<file path="src/rtl/ysyx_23060072_ifu_mem_bridge.sv">
// Fetch-side bridge: single-outstanding memory fetches with a 2-entry PC-tagged response FIFO.
// Optional memory timeout enabled by defining YSYX_23060072_IFU_TIMEOUT_EN.
module ysyx_23060072_ifu_mem_bridge #(
    parameter int unsigned TIMEOUT_CYCLES = 255
) (
    input  logic        clk,
    input  logic        rst_n,
    input  logic        flush_i,
    input  logic        req_valid_i,
    input  logic [31:0] req_addr_i,
    output logic        req_ready_o,
    output logic        rsp_valid_o,
    output logic [31:0] rsp_addr_o,
    output logic [31:0] rsp_instr_o,
    output logic        rsp_fault_o,
    input  logic        rsp_ready_i,
    output logic        mem_req_valid_o,
    output logic [31:0] mem_req_addr_o,
    input  logic        mem_req_ready_i,
    input  logic        mem_rsp_valid_i,
    input  logic [31:0] mem_rsp_rdata_i,
    input  logic        mem_rsp_err_i
);
    localparam logic [31:0] EBREAK = 32'h0010_0073;

    typedef enum logic [1:0] {S_IDLE, S_REQ, S_WAIT} state_t;

    state_t      state_reg, state_next;
    logic        drop_reg, drop_next;
    logic [31:0] addr_reg;
    logic [1:0]  count_reg;
    logic        wr_ptr_reg, rd_ptr_reg;
    logic [31:0] fifo_addr  [2];
    logic [31:0] fifo_instr [2];
    logic        fifo_fault [2];

    logic        accept, timeout, done, push, pop, push_ok;
    logic [31:0] push_instr;

`ifdef YSYX_23060072_IFU_TIMEOUT_EN
    logic [15:0] wait_cnt_reg;

    // Counter sits at zero outside WAIT, so it restarts on every WAIT entry.
    always_ff @(posedge clk or negedge rst_n) begin
        if (!rst_n)
            wait_cnt_reg <= '0;
        else if (state_reg != S_WAIT)
            wait_cnt_reg <= '0;
        else
            wait_cnt_reg <= wait_cnt_reg + 16'd1;
    end

    assign timeout = (state_reg == S_WAIT) && !mem_rsp_valid_i &&
                     (wait_cnt_reg == 16'(TIMEOUT_CYCLES - 1));
`else
    assign timeout = 1'b0;
`endif

    assign req_ready_o     = (state_reg == S_IDLE) && (count_reg < 2'd2) && !flush_i;
    assign accept          = req_valid_i && req_ready_o;
    assign mem_req_valid_o = (state_reg == S_REQ);
    assign mem_req_addr_o  = addr_reg;

    assign done       = (state_reg == S_WAIT) && (mem_rsp_valid_i || timeout);
    assign push_ok    = mem_rsp_valid_i && !mem_rsp_err_i;
    assign push_instr = push_ok ? mem_rsp_rdata_i : EBREAK;
    assign push       = done && !drop_reg && !flush_i;
    assign pop        = (count_reg != 2'd0) && rsp_ready_i && !flush_i;

    always_comb begin
        state_next = state_reg;
        drop_next  = drop_reg;
        case (state_reg)
            S_IDLE: begin
                if (accept)
                    state_next = S_REQ;
            end
            S_REQ: begin
                if (flush_i)
                    drop_next = 1'b1;
                if (mem_req_ready_i)
                    state_next = S_WAIT;
            end
            S_WAIT: begin
                // A completing transaction always clears drop, even if flushed this cycle.
                if (done) begin
                    state_next = S_IDLE;
                    drop_next  = 1'b0;
                end else if (flush_i) begin
                    drop_next = 1'b1;
                end
            end
            default: begin
                state_next = S_IDLE;
                drop_next  = 1'b0;
            end
        endcase
    end

    always_ff @(posedge clk or negedge rst_n) begin
        if (!rst_n) begin
            state_reg <= S_IDLE;
            drop_reg  <= 1'b0;
            addr_reg  <= '0;
        end else begin
            state_reg <= state_next;
            drop_reg  <= drop_next;
            if (accept)
                addr_reg <= req_addr_i;
        end
    end

    always_ff @(posedge clk or negedge rst_n) begin
        if (!rst_n) begin
            count_reg  <= '0;
            wr_ptr_reg <= 1'b0;
            rd_ptr_reg <= 1'b0;
        end else if (flush_i) begin
            count_reg  <= '0;
            wr_ptr_reg <= 1'b0;
            rd_ptr_reg <= 1'b0;
        end else begin
            if (push)
                wr_ptr_reg <= ~wr_ptr_reg;
            if (pop)
                rd_ptr_reg <= ~rd_ptr_reg;
            if (push && !pop)
                count_reg <= count_reg + 2'd1;
            else if (pop && !push)
                count_reg <= count_reg - 2'd1;
        end
    end

    always_ff @(posedge clk) begin
        if (push) begin
            fifo_addr[wr_ptr_reg]  <= addr_reg;
            fifo_instr[wr_ptr_reg] <= push_instr;
            fifo_fault[wr_ptr_reg] <= !push_ok;
        end
    end

    // Head fields are forced to zero while empty so outputs are clean out of reset.
    assign rsp_valid_o = (count_reg != 2'd0);
    assign rsp_addr_o  = rsp_valid_o ? fifo_addr[rd_ptr_reg]  : 32'h0;
    assign rsp_instr_o = rsp_valid_o ? fifo_instr[rd_ptr_reg] : 32'h0;
    assign rsp_fault_o = rsp_valid_o ? fifo_fault[rd_ptr_reg] : 1'b0;

endmodule
</file>
<file path="config.mk">
export PLATFORM = ihp-sg13g2
export DESIGN_NAME = ysyx_23060072_ifu_mem_bridge
export DESIGN_NICKNAME = d
export VERILOG_FILES = /design/src/rtl/ysyx_23060072_ifu_mem_bridge.sv
export SDC_FILE = /design/constraint.sdc
export NUM_CORES = 1
export LEC_CHECK = 0
export BUFFER_PORTS_ARGS = -buffer_cell sg13g2_buf_1
export CORE_MARGIN = 18
export CORE_UTILIZATION = 41
export CTS_BUF_LIST = sg13g2_buf_4 sg13g2_buf_8
export DETAILED_ROUTE_END_ITERATION = 7
export GPL_TIMING_DRIVEN = 0
export MAX_ROUTING_LAYER = Metal4
export PLACE_DENSITY = 0.65
export SYNTH_ARGS = -nofsm -noshare
export SYNTH_HDL_FRONTEND = slang
export SYNTH_SLANG_ARGS = --single-unit
</file>
<file path="constraint.sdc">
create_clock -name clk -period 1.1 [get_ports clk]
set_input_delay 0.055 -clock clk [delete_from_list [all_inputs] [get_ports clk]]
set_output_delay 0.055 -clock clk [all_outputs]
set_load 0.1 [all_outputs]
</file>
## Yosys cells after proc, flatten, opt, wreduce, memory -nomap -nowiden

Memory sizes are Yosys's and may differ from the RTL's.
Index checks and enable logic that the tools add are counted.

- Memories kept: 3
- Output and inout port bits: 100
- Register bits: 39
- Bits in writable memories: 130

- Add/sub/neg operators: 2
- Bitwise gates (word level): 2
- $lt $le $gt $ge: 1
- Muxes and demuxes: 20
- Reduce and logical (&&, ||, !) cells: 23
- Equality and inequality tests: 5

Memory list:

| memory | words | bits a word | rd ports | clocked after Yosys merged registers in | wr ports | line | RTL |
|---|---|---|---|---|---|---|---|
| fifo_addr | 2 | 32 | 1 | 0 | 1 | 33 | `logic [31:0] fifo_addr [2];` |
| fifo_instr | 2 | 32 | 1 | 0 | 1 | 34 | `logic [31:0] fifo_instr [2];` |
| fifo_fault | 2 | 1 | 1 | 0 | 1 | 35 | `logic fifo_fault [2];` |

Operator list:

| operator | count |
|---|---|
| $mux 32 | 3 |
| $mux 2 | 6 |
| $logic_and 1x1->1 | 11 |
| $mux 1 | 9 |
| $logic_not 1->1 | 6 |
| $pmux 2 s3 | 1 |
| $reduce_bool 2->1 | 3 |
| $ne 2x2->1 const B | 2 |
| $pmux 1 s3 | 1 |
| $reduce_and 3->1 | 1 |
| $reduce_bool 3->1 | 1 |
| $add 2x1->2 const B | 1 |
| $eq 2x1->1 const B | 1 |
| $eq 2x2->1 const B | 1 |
| $logic_not 2->1 | 1 |
| $lt 2x2->1 const B | 1 |
| $ne 2x1->1 const B | 1 |
| $not 1->1 | 2 |
| $sub 2x1->2 const B | 1 |

## Depth between registers and ports, before layout

Gate-level depths: netlist of run 1.

- Depth after elaboration: 9
- Gate-level depth with buffers: 7
- Depth with buffers taken out: 4

## Worst setup path after synthesis of run 1

Ideal clock, no wire load.

- Path kind: register to register
- Start point: reg count_reg[1]
- End point: reg addr_reg[0], in the netlist mem_req_addr_o[0]
- Path slack: -1.116 ns
- Setup time: 0.124 ns
- Arrival: 2.092 ns
- Stages on the path, launching flop included: 6
- Path through: dfrbpq_1 > nor4_1 > nand2_1 > buf_4 > buf_8 > mux2_1

- Cells in the longest elaborated chain, start to end: 4

Ends and longest elaborated chain:

| item | line | RTL |
|---|---|---|
| start: declaration | 31 | `logic [1:0] count_reg;` |
| start signal: assignment | 128 | `count_reg <= count_reg + 2'd1;` |
| start signal: assignment | 130 | `count_reg <= count_reg - 2'd1;` |
| $lt 2x2->1 | 59 | `assign req_ready_o = (state_reg == S_IDLE) && (count_reg < 2'd2) && !flush_i;` |
| $logic_and 1x1->1 (2 in series) | 59 |  |
| named net req_ready_o | 11 | `output logic req_ready_o,` |
| $logic_and 1x1->1 | 60 | `assign accept = req_valid_i && req_ready_o;` |
| end signal: assignment | 109 | `addr_reg <= req_addr_i;` |
| end: declaration | 30 | `logic [31:0] addr_reg;` |

The timed path passes the listed nets, and every way through them passes these cells.
A chain may end at the register's enable or synchronous reset.

## Final worst setup path of run 1

- Start point: reg rd_ptr_reg
- End point: out rsp_addr_o[20]

- Cells in the longest elaborated chain, start to end: 2

Ends and longest elaborated chain:

| item | line | RTL |
|---|---|---|
| start: declaration | 32 | `logic wr_ptr_reg, rd_ptr_reg;` |
| start signal: assignment | 126 | `rd_ptr_reg <= ~rd_ptr_reg;` |
| $mem_v2 2x32 | - |  |
| $mux 32 | 144 | `assign rsp_addr_o = rsp_valid_o ? fifo_addr[rd_ptr_reg] : 32'h0;` |
| end: declaration | 13 | `output logic [31:0] rsp_addr_o,` |

Every way passes these cells.

==> impl_metrics.csv, run 1 <==
group,metric,value,unit
synth,synth_compound_area_share,8.99,%
floorplanning,tap_cells,0,
critical_path,max_stage_delay,0.19,ns
synth,ys_top_cells_by_count,"dfrbpq_1 (169), nand2_1 (160), mux2_1 (96)",
finish,instances_no_fill,1242,
global_routing,grt_max_degree,17,
synth,yosysWarnings,1,
synth,synthTopCellsByArea,"dfrbpq_1 (59%), mux2_1 (12%), nand2_1 (8.3%), nand2b_1 (4.6%), o21ai_1 (4.6%)",
critical_path,crit_family,"buffers and inverters",
global_routing,grt_first_pass_wirelength,52300,um
routing,metal4_wirelength,289,um
routing,first_iter_violations,210,
global_routing,overflow,0,
synth,ys_seq_area_share,59.4,%
status,status,"complete, but fails checks",
critical_path,path_buf_inv,6,
sta,grt_setup_unrepaired,"yes",
floorplanning,core-area,0.0334,mm^2
power_and_ir_drop,irDropWorstVdd,0.0142,V
finish,syn2layout_area_growth,66.5,%
placement,gp_congestion,0.651,
routing,final_antenna_net_count,0,
critical_path,timing.critical_path.mode_cell,"buf_8",
cts,clockBufferDepth,3,
finish,drive_gt1_share,27.9,%
synth,syn_avg_cell_area,19.5,um^2
worst_hold_path,min_path_type,"in2reg",
critical_path,worst-r2r-setup-slack,-0.02,ns
synth,synthMuxAreaShare,12.5,%
critical_path,crit_type,"reg2out",
critical_path,worst-path-max-fanout,8,
sta,final_hold_viol_count,0,
cts,tritoncts,"done",
sta,drv_slew,0,
sta,slew-limit-headroom,81.0,%
synth,synth-simple-area-share,14.4,%
critical_path,worstPathCellList,"buf_8, buf_1, buf_8, buf_8, buf_16, nand2_1, a21oi_2, buf_8",
floorplanning,fp.dieW,220,um
synth,synth_area_leader_cell,"dfrbpq_1",
sta,timing.final.ws_setup,-0.113,ns
cts,cts_root_buf,"buf_8",
routing,metal2Wirelength,18300,um
cts,clk_pin_slew_worst_paths,0.03,ns
placement,dp_hpwl,24900,um
synth,yosysUniqueCellTypes,22,
synth,synth_flop_cell,"dfrbpq_1",
sta,setup_violations,66,
cts,insertion_delay,0.31,ns
critical_path,cp.depth,8,
critical_path,crit_end,"rsp_addr_o[20]",
cts,cts_num_sinks,169,
finish,num-nets-final,1307,
global_routing,grt_pass1_vias,7278,
synth,synth_comb_area_leader,"simple AND/OR/NAND/NOR gates",
floorplanning,die-area,0.0486,mm^2
status,violations,"fanout limit, setup timing",
routing,vias,6429,
cts,cts_max_level,5,
finish,diodes,0,
routing,route.detailed.drc,0,
floorplanning,fp.dieH,220,um
routing,wirelength,34400,um
placement,port_buffers,170,
global_routing,grtUsageTotal,13.2,%
run,cap_viol_max_count,0,
critical_path,critPathLaunchType,"flop",
routing,dr_wl_metal3,15800,um
synth,synth_most_common_cell,"dfrbpq_1",
critical_path,r2r-start,"state_reg[0]",
sta,fin_crit_sh,110,%
cts,cts_inserted_buffers,49,
synth,synth_xor_area_share,0.208,%
critical_path,rr_endpoint,"fifo_instr[1][2]",
critical_path,critPathSlowestCell,"dfrbpq_2",
sta,setup_tns,-4.41,ns
critical_path,cp-end-kind,"output pin",
global_routing,antenna_found_initial,0,
routing,avgViaCountPerCell,5.18,
synth,synth_area,0.0139,mm^2
synth,ys_ff_latch,169,
critical_path,startpoint,"rd_ptr_reg",
sta,drv_fanout,1,
floorplanning,ios,172,
critical_path,r2r_cells,8,
floorplanning,start_util,41.8,%
routing,wl_per_cell,27.7,um
floorplanning,core.rowCount,48,
sta,finClkSkew,0.00762,ns
synth,synth_top_cell_area_share,59.4,%
sta,max_freq,824,MHz
routing,firstDrtPassIters,4,
critical_path,critPathArrivalTime,1.16,ns
power_and_ir_drop,leakage,884,nW
critical_path,cp.required,1.04,ns
placement,place_inst,1067,
sta,worst_pin_slew,0.475,ns
synth,synth_cells,714,
sta,min_period,1.21,ns
power_and_ir_drop,p_per_area,848,mW/mm^2
[layer usage]
| layer | share of wire (%) | track usage (%) | up-vias |
|---|---|---|---|
| Metal3 | 46 | 16.2 | 57 |
| Metal2 | 53 | 22.6 | 2920 |
| Metal1 | - | - | 3452 |
| Metal5 | 0 | - | - |
| Metal4 | 0.84 | 0 | 0 |
[stage by stage]
stage	instance area (um^2)	worst slack (ns)	hold slack [ns]	util (%)	power [mW]
global placement	16500	-0.474	0.217	49.4	14.0
detailed placement	16900	-0.814	0.217	50.6	14.1
floorplan	15200	-0.445	0.136	-	13.4
global route	23200	-0.196	0.0113	69.6	20.4
finish	23200	-0.113	0.0323	69.6	19.7
CTS	22400	-0.140	0.00384	67.1	19.6
[cells by family after synthesis]
kind of cell	after synthesis
AND/OR/NAND/NOR	251
flip-flops	169
AO/OA/AOI/OAI	138
multiplexers	96
buffers and inverters	57
XOR/XNOR	2
other	1
[worst min-delay path, stage by stage]
cell and delay [ns]:
buf_1 0.08, nor2_1 0.06, o21ai_1 0.08
[layout make-up]
type | instances | area, um^2
fill | 1477 | 10100
sequential | 169 | 8290
timing repair buffer | 349 | 6020
multi-input combinational | 487 | 5530
buffer | 44 | 1200
clock buffer | 49 | 1160
tie | 130 | 943
clock inverter | 9 | 49.0
inverter | 5 | 27.2
[where the power goes]
part	internal (mW)	switching [mW]
sequential	10.2	0.591
combinational	1.34	2.44
clock	3.28	1.88
[how the worst min path moves through the flow]
stage                                  start          endpoint  cells after the start
after CTS                    mem_rsp_valid_i      state_reg[1]                      2
after floorplan              mem_rsp_valid_i      state_reg[1]                      1
after global placement               flush_i        wr_ptr_reg                      2
after detailed placement             flush_i        wr_ptr_reg                      2
final                     mem_rsp_rdata_i[0]  fifo_instr[0][0]                      3
after global routing         mem_rsp_valid_i      state_reg[1]                      2
[layout by cell type (no fill, tap or decap), types with 50 or more instances in the layout]
master and n:
a21oi_2 66, nand2_1 128, dlygate4sd3_1 65, dfrbpq_1 164, tiehi 130, nand2b_1 70
mux2_1 96, buf_1 140, o21ai_1 70, buf_16 50, buf_8 157
[repair_timing]
action / CTS / global route
resized for setup: 459 / 67
setup endpoints to repair: 211 / 209
hold endpoints to repair: 100 / 0
setup buffers: 36 / 31
hold buffers: 65 / 0
pin swaps: 72 / 42
Power figures use the tool's default switching activity.
==> run 2: changes to the inputs <==
--- a/config.mk
+++ b/config.mk
@@ -6,13 +6,15 @@
 export NUM_CORES = 1
 export LEC_CHECK = 0
 export BUFFER_PORTS_ARGS = -buffer_cell sg13g2_buf_1
+export CELL_PAD_IN_SITES_DETAIL_PLACEMENT = 1
+export CELL_PAD_IN_SITES_GLOBAL_PLACEMENT = 2
 export CORE_MARGIN = 18
-export CORE_UTILIZATION = 41
+export CORE_UTILIZATION = 38
 export CTS_BUF_LIST = sg13g2_buf_4 sg13g2_buf_8
 export DETAILED_ROUTE_END_ITERATION = 7
 export GPL_TIMING_DRIVEN = 0
 export MAX_ROUTING_LAYER = Metal4
-export PLACE_DENSITY = 0.65
+export PLACE_DENSITY = 0.84
 export SYNTH_ARGS = -nofsm -noshare
 export SYNTH_HDL_FRONTEND = slang
 export SYNTH_SLANG_ARGS = --single-unit
==> run 2 against run 1 <==
- the flow still finishes with violations (fanout limit, setup timing)
- first-iteration DRC count is 4.3% higher
- via count up 4.9%
- clock power is 1% higher
- power grew 1.8%
- clock skew down 0.00059 ns
- routed wire length up 20%
- critical path type unchanged
- critical endpoint is now rsp_addr_o[11]
==> impl_metrics.csv, run 2 (synthesis results as in run 1) <==
group,metric,value,unit
status,status,"complete, but fails checks",
status,violations,"fanout limit, setup timing",
global_routing,grt_first_pass_wirelength,59100,um
floorplanning,core-area,0.0361,mm^2
critical_path,cp-end-kind,"output pin",
cts,insertion_delay,0.31,ns
critical_path,cp.required,1.04,ns
global_routing,overflow,0,
placement,place_inst,1067,
power_and_ir_drop,total_power,20.0,mW
floorplanning,ios,172,
placement,gp_congestion,0.624,
floorplanning,die-area,0.0518,mm^2
floorplanning,fp.dieW,228,um
cts,cts_num_sinks,169,
finish,utilization,67.4,%
cts,tritoncts,"done",
sta,fin_crit_sh,118,%
routing,wirelength,41400,um
floorplanning,start_util,38.6,%
routing,route.detailed.drc,0,
finish,mostFrequentLayoutCells,"dfrbpq_1 (164), buf_8 (158), buf_1 (145)",
placement,dp_hpwl,26600,um
finish,fillers,2012,
global_routing,grtUsageTotal,14.2,%
power_and_ir_drop,power.switching,5.17,mW
run,cap_viol_max_count,0,
cts,cts_max_level,5,
sta,timing.final.ws_setup,-0.198,ns
sta,min_period,1.30,ns
critical_path,critPathArrivalTime,1.24,ns
finish,syn2layout_area_growth,74.7,%
finish,mostFrequentLayoutCell,"dfrbpq_1",
finish,diodes,0,
worst_hold_path,min_path_type,"in2reg",
placement,port_buffers,170,
cts,cts_root_buf,"buf_8",
routing,vias,6745,
global_routing,grt_pass1_vias,7540,
sta,worst_pin_slew,0.478,ns
routing,final_antenna_net_count,0,
finish,drive_gt1_share,30.9,%
floorplanning,fp.dieH,228,um
finish,num-nets-final,1328,
sta,max_freq,770,MHz
global_routing,grt_max_degree,17,
worst_hold_path,whs_path_depth,2,
sta,final_hold_viol_count,0,
sta,drv_fanout,1,
routing,firstDrtPassIters,4,
sta,slew-limit-headroom,81.0,%
floorplanning,core.rowCount,50,
finish,regArea,0.00829,mm^2
critical_path,worst-path-max-fanout,8,
floorplanning,tap_cells,0,
sta,setup_violations,211,
cts,clockBufferDepth,3,
sta,whs,0.0460,ns
power_and_ir_drop,swShare,25.8,%
power_and_ir_drop,leakage,896,nW
routing,first_iter_violations,219,
power_and_ir_drop,p_comb_share,20.0,%
routing,avgViaCountPerCell,5.34,
power_and_ir_drop,pwr-share-clk,26.1,%
global_routing,antenna_found_initial,0,
critical_path,critPathLaunchType,"flop",
routing,wl_per_cell,32.8,um
sta,grt_setup_unrepaired,"yes",
sta,drv_slew,0,
power_and_ir_drop,p_per_area,823,mW/mm^2
power_and_ir_drop,irDropWorstVdd,0.0101,V
finish,instances_no_fill,1263,
cts,clk_pin_slew_worst_paths,0.03,ns
sta,finClkSkew,0.00703,ns
critical_path,crit_type,"reg2out",
critical_path,r2r_cells,9,
cts,cts_inserted_buffers,49,
finish,multiInputGateArea,0.00564,mm^2
power_and_ir_drop,pwr-share-seq,53.9,%
power_and_ir_drop,p_int,14.9,mW
[run 2: cell types whose count changed in the layout (fill, tap and decap cells not counted), moves of 3 or more]
cell	before	now
nand2_2	32	55
nand2_1	128	105
buf_16	50	74
buf_4	9	2
buf_1	140	145
nand2b_1	70	67
nand2b_2	2	5
[run 2: critical path, cell delays in order, from the launching register on]
cell      delay, ns
dfrbpq_2       0.22
buf_8          0.10
buf_2          0.08
buf_8          0.07
buf_8          0.07
buf_16         0.08
nand2_2        0.06
a21oi_2        0.11
buf_8          0.13
[run 2: cell type report]
cell class                      count  share of cell area [%]
Sequential cell                   169                    34.0
Timing Repair Buffer              373                    28.3
Multi-Input combinational cell    487                    23.2
Buffer                             41                    5.53
Clock buffer                       49                    4.75
Tie cell                          130                    3.88
Clock inverter                      9                   0.201
Inverter                            5                   0.112
[run 2: power groups by stage]
stage | Combinational (mW) | Sequential, mW | Clock [mW]
after floorplan | 1.30 | 12.1 | 0
after global placement | 3.23 | 10.8 | 0
final | 4.02 | 10.8 | 5.22
after detailed placement | 3.32 | 10.8 | 0
after CTS | 3.81 | 10.8 | 5.26
after global routing | 4.24 | 10.9 | 5.57
[run 2: what timing repair did]
action | in CTS | in global routing
pin swaps | 64 | 61
hold buffers | 65 | 0
endpoints found under the hold margin | 101 | 0
endpoints found under the setup margin | 214 | 231
resized for setup | 500 | 124
setup buffers | 53 | 39
[run 2: final timing paths]
kind,end,startpoint,slack (ns)
max in group asynchronous,mem_req_addr_o[28],rst_n,0.25
worst min register to register,fifo_instr[0][5],fifo_instr[0][5],0.28
min in group asynchronous,mem_req_addr_o[27],rst_n,0.24
worst min-delay path,state_reg[1],mem_rsp_valid_i,0.05
worst max register to register,fifo_addr[1][24],state_reg[0],-0.19
worst max-delay path,rsp_addr_o[11],rd_ptr_reg,-0.20
[run 2: metrics by stage]
step / TNS, ns / instance area (um^2) / setup WS [ns]
6_report: -25.26 / 24300 / -0.198
5_1_grt: -40.00 / 24300 / -0.293
2_1_floorplan: -14.45 / 15200 / -0.445
3_5_place_dp: -77.86 / 16900 / -0.781
4_1_cts: -9.14 / 23000 / -0.162
3_3_place_gp: -40.11 / 16500 / -0.493
[run 2: metal layers]
metal,vias to the layer above,global-route usage (%),wire length (um)
Metal1,3506,-,-
Metal3,82,15.7,16800
Metal5,-,-,0
Metal4,0,0.110,595
Metal2,3157,26.3,24000
